## src/rtl/uart_pkg.sv

```systemverilog
// rtl/uart_pkg.sv - shared UART defaults and FSM state encoding
package uart_pkg;

    localparam int DATA_W_DEF     = 8;
    localparam int PRESCALE_W_DEF = 6;

    localparam logic [2:0] ST_IDLE   = 3'd0;
    localparam logic [2:0] ST_START  = 3'd1;
    localparam logic [2:0] ST_DATA   = 3'd2;
    localparam logic [2:0] ST_PARITY = 3'd3;
    localparam logic [2:0] ST_STOP   = 3'd4;

endpackage

```

## src/rtl/uart_tx_parity.sv

```systemverilog
// rtl/uart_tx_parity.sv - combinational parity bit generator for the transmitter
module uart_tx_parity
    import uart_pkg::*;
#(
    parameter int DATA_W = DATA_W_DEF
) (
    input  logic [DATA_W-1:0] data_i,
    input  logic              par_typ_i,
    output logic              par_bit_o
);

    // Odd parity makes the total count of ones odd, so it is the inverted XOR.
    assign par_bit_o = par_typ_i ? ~^data_i : ^data_i;

endmodule

```

## src/rtl/uart_tx.sv

```systemverilog
// rtl/uart_tx.sv - UART transmitter: start, data LSB first, optional parity, stop
module uart_tx
    import uart_pkg::*;
#(
    parameter int DATA_W     = DATA_W_DEF,
    parameter int PRESCALE_W = PRESCALE_W_DEF
) (
    input  logic                  clk,
    input  logic                  rst,
    input  logic [DATA_W-1:0]     P_DATA,
    input  logic                  DATA_VALID,
    input  logic                  PAR_EN,
    input  logic                  PAR_TYP,
    input  logic [PRESCALE_W-1:0] prescale,
    output logic                  TX_OUT,
    output logic                  busy
);

    localparam int IDX_W = (DATA_W > 1) ? $clog2(DATA_W) : 1;
    localparam logic [IDX_W-1:0] LAST_IDX = IDX_W'(DATA_W - 1);

    logic [2:0]            state_q,    state_d;
    logic [PRESCALE_W-1:0] cnt_q,      cnt_d;
    logic [IDX_W-1:0]      idx_q,      idx_d;
    logic [DATA_W-1:0]     data_q,     data_d;
    logic [DATA_W-1:0]     shreg_q,    shreg_d;
    logic                  par_en_q,   par_en_d;
    logic                  par_typ_q,  par_typ_d;
    logic [PRESCALE_W-1:0] prescale_q, prescale_d;
    logic                  tx_q,       tx_d;
    logic                  busy_q,     busy_d;

    logic [PRESCALE_W-1:0] cell_last;
    logic                  cell_done;
    logic [DATA_W-1:0]     shreg_next;
    logic                  par_bit;

    // Parity is taken from the unshifted latched copy, never from the shifter.
    uart_tx_parity #(
        .DATA_W (DATA_W)
    ) u_parity (
        .data_i    (data_q),
        .par_typ_i (par_typ_q),
        .par_bit_o (par_bit)
    );

    // A latched prescale of 0 behaves as 1 clk per bit.
    assign cell_last  = (prescale_q == '0) ? '0 : prescale_q - PRESCALE_W'(1);
    assign cell_done  = (cnt_q == cell_last);
    assign shreg_next = shreg_q >> 1;

    // Next-state logic: tx_d is the line level for the cycle after this edge.
    always_comb begin
        state_d    = state_q;
        cnt_d      = cnt_q;
        idx_d      = idx_q;
        data_d     = data_q;
        shreg_d    = shreg_q;
        par_en_d   = par_en_q;
        par_typ_d  = par_typ_q;
        prescale_d = prescale_q;
        tx_d       = tx_q;
        busy_d     = busy_q;

        if (state_q != ST_IDLE) begin
            cnt_d = cell_done ? '0 : cnt_q + PRESCALE_W'(1);
        end

        case (state_q)
            ST_IDLE: begin
                tx_d   = 1'b1;
                busy_d = 1'b0;
                if (DATA_VALID) begin
                    state_d    = ST_START;
                    tx_d       = 1'b0;
                    busy_d     = 1'b1;
                    data_d     = P_DATA;
                    shreg_d    = P_DATA;
                    par_en_d   = PAR_EN;
                    par_typ_d  = PAR_TYP;
                    prescale_d = prescale;
                    cnt_d      = '0;
                    idx_d      = '0;
                end
            end
            ST_START: begin
                if (cell_done) begin
                    state_d = ST_DATA;
                    tx_d    = shreg_q[0];
                end
            end
            ST_DATA: begin
                if (cell_done) begin
                    if (idx_q == LAST_IDX) begin
                        idx_d = '0;
                        if (par_en_q) begin
                            state_d = ST_PARITY;
                            tx_d    = par_bit;
                        end else begin
                            state_d = ST_STOP;
                            tx_d    = 1'b1;
                        end
                    end else begin
                        idx_d   = idx_q + IDX_W'(1);
                        shreg_d = shreg_next;
                        tx_d    = shreg_next[0];
                    end
                end
            end
            ST_PARITY: begin
                if (cell_done) begin
                    state_d = ST_STOP;
                    tx_d    = 1'b1;
                end
            end
            ST_STOP: begin
                if (cell_done) begin
                    state_d = ST_IDLE;
                    tx_d    = 1'b1;
                    busy_d  = 1'b0;
                end
            end
            default: begin
                state_d = ST_IDLE;
                cnt_d   = '0;
                tx_d    = 1'b1;
                busy_d  = 1'b0;
            end
        endcase
    end

    // State registers; reset aborts any frame and parks the line high.
    always_ff @(posedge clk or posedge rst) begin
        if (rst) begin
            state_q    <= ST_IDLE;
            cnt_q      <= '0;
            idx_q      <= '0;
            data_q     <= '0;
            shreg_q    <= '0;
            par_en_q   <= 1'b0;
            par_typ_q  <= 1'b0;
            prescale_q <= '0;
            tx_q       <= 1'b1;
            busy_q     <= 1'b0;
        end else begin
            state_q    <= state_d;
            cnt_q      <= cnt_d;
            idx_q      <= idx_d;
            data_q     <= data_d;
            shreg_q    <= shreg_d;
            par_en_q   <= par_en_d;
            par_typ_q  <= par_typ_d;
            prescale_q <= prescale_d;
            tx_q       <= tx_d;
            busy_q     <= busy_d;
        end
    end

    assign TX_OUT = tx_q;
    assign busy   = busy_q;

endmodule

```

## config.mk

```make
export PLATFORM = ihp-sg13g2
export DESIGN_NAME = uart_tx
export DESIGN_NICKNAME = d
export VERILOG_FILES = /design/src/rtl/uart_pkg.sv /design/src/rtl/uart_tx_parity.sv /design/src/rtl/uart_tx.sv
export SDC_FILE = /design/constraint.sdc
export NUM_CORES = 1
export LEC_CHECK = 0
export BUFFER_PORTS_ARGS = -buffer_cell sg13g2_buf_2
export CORE_MARGIN = 25
export CORE_UTILIZATION = 30
export DETAILED_ROUTE_END_ITERATION = 6
export PLACE_DENSITY_LB_ADDON = 0.1
export SYNTH_ARGS = -nofsm -noshare
export SYNTH_HDL_FRONTEND = slang
export SYNTH_SLANG_ARGS = --single-unit
export TNS_END_PERCENT = 10
```

## constraint.sdc

```tcl
create_clock -name clk -period 1.7 [get_ports clk]
set_input_delay 0.17 -clock clk [delete_from_list [all_inputs] [get_ports clk]]
set_output_delay 0.17 -clock clk [all_outputs]
set_load 0.02 [all_outputs]
```

==> results of run 1 <==
[cells in the mapped netlist (all sizes together), types with 2 or more instances]
master	instances
a21o	6
a21oi	8
a221oi	16
a22oi	3
and2	4
and4	2
buf	13
dfrbpq	38
inv	13
mux2	24
nand2	21
nand2b	4
nand3	14
nand4	5
nor2	34
nor2b	3
nor3	7
nor4	5
o21ai	19
or2	4
or3	3
xnor2	10
xor2	3
[power by group through the flow]
stage          Combinational [mW]  Sequential [mW]  Clock (mW)
2_1_floorplan                1.28             1.92           0
6_report                     1.56             1.98       0.414
5_1_grt                      1.76             2.03       0.473
4_1_cts                      1.57             1.99       0.429
3_5_place_dp                 1.56             2.00           0
3_3_place_gp                 1.57             2.01           0
[flip-flops by register name (all words and copies together), names as in the netlist]
signal      cells
cnt_q           6
state_q         3
par_typ_q       1
busy            1
data_q          8
TX_OUT          1
shreg_q         8
prescale_q      6
idx_q           3
par_en_q        1
[cells by family (layout without fill, tap and decap cells)]
family                    count (synthesis)  in the layout  share of synthesized area (%)
DFF                                      38             38                           43.5
xor gates and xnor gates                 13             13                           4.41
AOI/OAI and AO/OA                        52             52                           13.7
muxes                                    24             24                           10.2
and+or+nand+nor                         108            108                           22.3
buffers and inverters                    26             73                           5.77
[stage by stage]
| step | power [mW] | hold WS (ns) | instances | area [sq um] |
|---|---|---|---|---|
| final | 3.96 | 0.105 | 308 | 4660 |
| after CTS | 3.99 | 0.0903 | 308 | 4660 |
| after detailed placement | 3.56 | 0.317 | 297 | 4510 |
| after global placement | 3.58 | 0.312 | 297 | 4510 |
| after floorplan | 3.21 | 0.266 | 261 | 4280 |
| after global routing | 4.26 | 0.0772 | 308 | 4660 |
[worst max-delay path, delay by kind of cell (launching register included)]
family | cells | cell delay, ns
AOI/OAI and AO/OA | 4 | 0.79
DFF | 1 | 0.24
and+or+nand+nor | 2 | 0.36
[worst max path at each step]
stage | to | depth (start not counted) | startpoint
floorplan | state_q[0] | 7 | prescale_q[3]
global placement | state_q[0] | 7 | prescale_q[4]
detailed placement | state_q[0] | 8 | prescale_q[0]
CTS | state_q[0] | 7 | prescale_q[4]
global route | cnt_q[4] | 6 | prescale_q[1]
finish | cnt_q[3] | 6 | prescale_q[1]
[area by class of cell]
| cell class | instances | area share (%) |
|---|---|---|
| Multi-Input combinational cell | 197 | 46.6 |
| Sequential cell | 38 | 40.0 |
| Timing Repair Buffer | 49 | 8.92 |
| Clock buffer | 9 | 2.80 |
| Inverter | 13 | 1.52 |
| Clock inverter | 2 | 0.234 |
[per-layer routing]
metal   track usage (%)  routed length, um  vias to the layer above
Metal5                0                  0                        -
Metal4                0                136                        0
Metal3             7.14               3880                       18
Metal2             10.6               4680                      940
Metal1                -                  -                     1056
[placed cells by master (no fill, tap or decap), types with 7 or more instances in the layout]
| master | n |
|---|---|
| nand3_1 | 14 |
| xnor2_1 | 10 |
| o21ai_1 | 19 |
| buf_1 | 24 |
| inv_1 | 15 |
| dfrbpq_1 | 38 |
| a21oi_1 | 8 |
| nor3_1 | 7 |
| a221oi_1 | 16 |
| mux2_1 | 23 |
| buf_4 | 9 |
| buf_2 | 24 |
| nand2_1 | 21 |
| nor2_1 | 32 |
==> run_results.csv, run 1 <==
group,metric,value,unit
route,vias,2014,
logic_synthesis,yosysWarnings,1,
sta,fin_crit_sh,90.5,%
die,tap_cells,0,
die,dieArea,28700,sq um
hold_path,holdPathStages,3,
clocking,hold_buffers,0,
logic_synthesis,synth_cells,261,
worst_setup_path,reg2reg_slack,0.16,ns
worst_setup_path,cp_slowest_stage_delay,0.24,ns
power,p_seq_share,50.1,%
logic_synthesis,synth_ff_type,"dfrbpq_1",
sta,setup_ws,0.162,ns
sta,slew_violations,0,
worst_setup_path,cp_data_arrival_time,1.62,ns
clocking,insertion_delay,0.23,ns
sta,drv_fanout,0,
clocking,numCtsBuffers,9,
sta,rsz0062_at_grt,"false",
power,switching_power,1.28,mW
grt,grt_pass1_vias,2179,
clocking,cts_root_buf,"buf_4",
worst_setup_path,cp.required,1.78,ns
grt,grt_pass1_wl,13.9,mm
route,drt-pass1-iter-count,4,
placed_design,portBuffers,20,
worst_setup_path,reg2reg_depth,6,
power,irDropWorstVdd,7.99,mV
clocking,cts_resized,0,
sta,worst_pin_slew,0.358,ns
clocking,clockBufferDepth,2,
placed_design,gp_congestion,0.472,
finish,fillers,923,
worst_setup_path,crit_type,"flip-flop to flip-flop",
route,drt-total-wl,8.70,mm
hold_path,min-delay-start,"prescale[4]",
power,swShare,32.3,%
hold_path,hold_end,"prescale_q[4]",
logic_synthesis,synth_cell_types,34,
finish,multi_input_area,2170,sq um
sta,final-setup-viol-count,0,
logic_synthesis,avgSynthCellArea,16.4,sq um
route,via_per_inst,6.54,
grt,grt_usage,4.35,%
sta,period_needed,1.54,ns
clocking,cts_htree_levels,3,
route,ant_nets,0,
grt,grt_max_degree,9,
clocking,clk_pin_slew,0.04,ns
clocking,postCtsSetupBuffers,0,
clocking,clock-sinks,38,
die,rows,31,
worst_setup_path,r2r-start,"prescale_q[1]",
placed_design,dp_hpwl,6.71,mm
worst_setup_path,crit_slowest_cell,"dfrbpq_1",
outcome,status,"finished, final reports clean",
placed_design,pre_cts_ws,0.168,ns
route,remaining_drc_errors,0,
sta,max_freq,0.650,GHz
logic_synthesis,synth.area.top_cells,"dfrbpq_1 44%, mux2_1 9.8%, a221oi_1 5.4%, nor2_1 5.4%, o21ai_1 4.0%",
grt,overflow,0,
logic_synthesis,synth_nets,280,
logic_synthesis,synth_area,4280,sq um
finish,finalCoreUtilization,33.5,%
power,p_per_area,851,nW/um^2
power,pwr-share-comb,39.5,%
die,coreArea,13900,sq um
worst_setup_path,end_kind,"flip-flop",
sta,fin_skew,0.00705,ns
worst_setup_path,critical_path_peak_fanout,8,
die,num_io_pins,21,
finish,area_growth_syn_to_layout,8.91,%
finish,antenna_cells,0,
die,initial_core_util,30.8,%
logic_synthesis,synth_top_area_share,43.5,%
power,leakage,594,nW
sta,setup_tns,0,ns
worst_setup_path,reg2reg_to,"cnt_q[3]",
die,die_x,169,um
route,drt_iter0_markers,105,
clocking,cts_tree,"built",
power,power.clock.fraction,10.5,%
worst_setup_path,cp-start-kind,"flip-flop",
finish,regArea,1860,sq um
logic_synthesis,synth_top_area_cell,"dfrbpq_1",
power,internal-power,2.68,mW
hold_path,hp-class,"input pin to flip-flop",
worst_setup_path,crit_path_frequent_cell,"a221oi_1",
die,die_height,169,um
sta,hold_viol,0,
logic_synthesis,yosysSeqAreaShare,43.5,%
logic_synthesis,ys_ff_latch,38,
finish,fin_nets,327,
grt,antenna_found_initial,0,
finish,drive_above_1_share,13.3,%
worst_setup_path,worstPathCellList,"or2_1 -> or4_1 -> a221oi_1 -> a21oi_1 -> a21o_1 -> a221oi_1",
sta,relSlewSlack,85.7,%
job,cap_violations,0,
route,routedWlPerCell,28.3,um
Note: power is estimated with default switching activity, not from simulation.
==> inputs of run 2 (changes only) <==
--- a/config.mk
+++ b/config.mk
@@ -5,6 +5,7 @@
 export SDC_FILE = /design/constraint.sdc
 export NUM_CORES = 1
 export LEC_CHECK = 0
+export ABC_AREA = 1
 export BUFFER_PORTS_ARGS = -buffer_cell sg13g2_buf_2
 export CORE_MARGIN = 25
 export CORE_UTILIZATION = 30
==> run 2 against run 1 <==
Wire length fell by 25%; count of clock-buffer cells in the layout did not move; register-to-register slack improved by 0.07 ns; sequential power fell by 5%; fmax rose by 4.8%; die area fell by 8.7%; critical path type unchanged.
==> run_results.csv, run 2 <==
group,metric,value,unit
worst_setup_path,crit_type,"flip-flop to flip-flop",
power,irDropWorstVdd,3.77,mV
grt,grt_pass1_vias,1827,
die,rows,29,
grt,antenna_found_initial,0,
placed_design,dp_hpwl,5.05,mm
hold_path,min-delay-start,"prescale[5]",
power,leakage,511,nW
die,initial_core_util,30.8,%
die,die_x,162,um
die,coreArea,12200,sq um
logic_synthesis,yosysSeqAreaShare,49.6,%
logic_synthesis,synth_common_cells,"59 x nand2_1, 38 x dfrbpq_1, 32 x inv_1",
sta,relSlewSlack,90.6,%
sta,worst_pin_slew,0.235,ns
finish,fillers,826,
finish,drive_above_1_share,14.1,%
route,drt_iter0_markers,81,
finish,finalCoreUtilization,34.2,%
logic_synthesis,ys_ff_latch,38,
worst_setup_path,r2r-start,"prescale_q[1]",
die,tap_cells,0,
grt,grt_usage,3.57,%
clocking,clock-sinks,38,
finish,multi_input_area,1650,sq um
route,drt-total-wl,6.49,mm
sta,slew_violations,0,
sta,final-setup-viol-count,0,
finish,regArea,1860,sq um
worst_setup_path,critical_path_peak_fanout,8,
sta,hold_viol,0,
logic_synthesis,synth_cell_types,23,
sta,fin_crit_sh,86.3,%
clocking,cts_root_buf,"buf_4",
worst_setup_path,cp_data_arrival_time,1.56,ns
grt,grt_pass1_wl,10.4,mm
sta,period_needed,1.47,ns
finish,reg_top3,"data_q x8, shreg_q x8",
clocking,cts_htree_levels,3,
logic_synthesis,synth_top_area_share,49.6,%
hold_path,hp-class,"input pin to flip-flop",
grt,overflow,0,
logic_synthesis,synth_nets,278,
route,remaining_drc_errors,0,
sta,drv_fanout,0,
sta,setup_ws,0.233,ns
placed_design,portBuffers,20,
clocking,clk_pin_slew,0.04,ns
grt,grt_max_degree,9,
logic_synthesis,avgSynthCellArea,14.5,sq um
route,routedWlPerCell,21.3,um
route,vias,1694,
logic_synthesis,synth_area,3750,sq um
worst_setup_path,cp.required,1.79,ns
outcome,status,"finished, final reports clean",
worst_setup_path,cp-startpoint,"prescale_q[1]",
logic_synthesis,synth_ff_type,"dfrbpq_1",
job,cap_violations,0,
worst_setup_path,end_kind,"flip-flop",
logic_synthesis,yosysWarnings,1,
die,num_io_pins,21,
route,via_per_inst,5.57,
clocking,insertion_delay,0.22,ns
placed_design,dp_cells,293,
sta,setup_tns,0,ns
sta,fin_skew,0.00522,ns
logic_synthesis,post-synth-top-count-cell,"nand2_1",
logic_synthesis,synth_cells,259,
finish,layoutNonFillerInstCount,304,
finish,antenna_cells,0,
die,die_height,162,um
route,drt-pass1-iter-count,4,
power,p_total,3.53,mW
clocking,postCtsSetupBuffers,0,
placed_design,gp_congestion,0.479,
route,ant_nets,0,
clocking,clockBufferDepth,2,
placed_design,pre_cts_ws,0.142,ns
sta,rsz0062_at_grt,"false",
finish,fin_nets,323,
sta,max_freq,0.681,GHz
finish,final_cell_mix,"59 x nand2_1, 38 x dfrbpq_1, 34 x inv_1, 25 x nor2_1",
clocking,numCtsBuffers,9,
logic_synthesis,synth_top_area_cell,"dfrbpq_1",
finish,mostFrequentLayoutCell,"nand2_1",
worst_setup_path,reg2reg_slack,0.23,ns
logic_synthesis,synth.area.top_cells,"dfrbpq_1 50%, nand2_1 11%, o21ai_1 5.1%, nor2_1 4.8%, inv_1 4.6%",
worst_setup_path,cp-start-kind,"flip-flop",
clocking,cts_tree,"built",
finish,area_growth_syn_to_layout,11.2,%
die,dieArea,26200,sq um
power,p_per_area,845,nW/um^2
## run 2: changes by cell type after synthesis, moves of 5 or more
cell / before / now
a21oi_1: 8 / 13
nor2_1: 32 / 25
nand2_2: 0 / 6
nand4_1: 5 / 12
a21o_1: 5 / 0
nand2_1: 21 / 59
a221oi_1: 16 / 0
inv_1: 13 / 32
mux2_1: 23 / 3
## run 2: kinds of logic (layout without fill, tap and decap cells)
kind of cell	Yosys count	count (layout)	synth area share, %
flip-flops	38	38	49.6
AND/OR/NAND/NOR	131	131	29.0
XOR/XNOR	13	13	5.03
multiplexers	3	3	1.45
AO/OA/AOI/OAI	35	35	8.51
buffers and inverters	39	84	6.48
## run 2: layout make-up
type | instances | share of cell area, %
clock buffers | 9 | 3.13
clock inverters | 2 | 0.261
inverters | 34 | 4.78
multi-input cells | 182 | 39.5
flip-flops and latches | 38 | 44.6
repair buffers | 39 | 7.70
## run 2: per-stage QoR
step / area (sq um) / hold slack [ns]
final: 4170 / 0.107
after global routing: 4170 / 0.0893
after global placement: 4030 / 0.278
after detailed placement: 4030 / 0.280
after CTS: 4170 / 0.0927
after floorplan: 3750 / 0.266
## run 2: power breakdown
part           internal [mW]  switching, mW
Combinational          0.510          0.723
Sequential              1.72          0.170
Clock                  0.198          0.210
## run 2: worst max-delay path, cell delays in order, from the launching register on
cell      delay (ns)
dfrbpq_1        0.22
nor2_2          0.11
nand4_1         0.18
nand2_1         0.07
nand2_1         0.05
nand2_1         0.04
nand3_1         0.09
nor2_1          0.09
nand2_2         0.09
nand2_2         0.04
buf_2           0.13
nand2_2         0.11
o21ai_1         0.11
## run 2: final timing paths
kind	endpoint	cells after the start
setup / recovery	idx_q[1]	12
hold / removal	prescale_q[5]	3
setup reg to reg	idx_q[1]	12
hold reg to reg	shreg_q[2]	2
max in group asynchronous	idx_q[0]	4
min in group asynchronous	busy	2
## run 2: what timing repair did
item,in CTS,in global routing
hold buffers,0,0
endpoints found under the setup margin,0,3
hold endpoints to repair,0,0
resized for setup,0,1
## run 2: per-layer routing
metal | GRT usage [%] | routed length, um
Metal3 | 6.43 | 3300
Metal5 | 0 | 0
Metal2 | 8.00 | 3150
Metal4 | 0 | 40
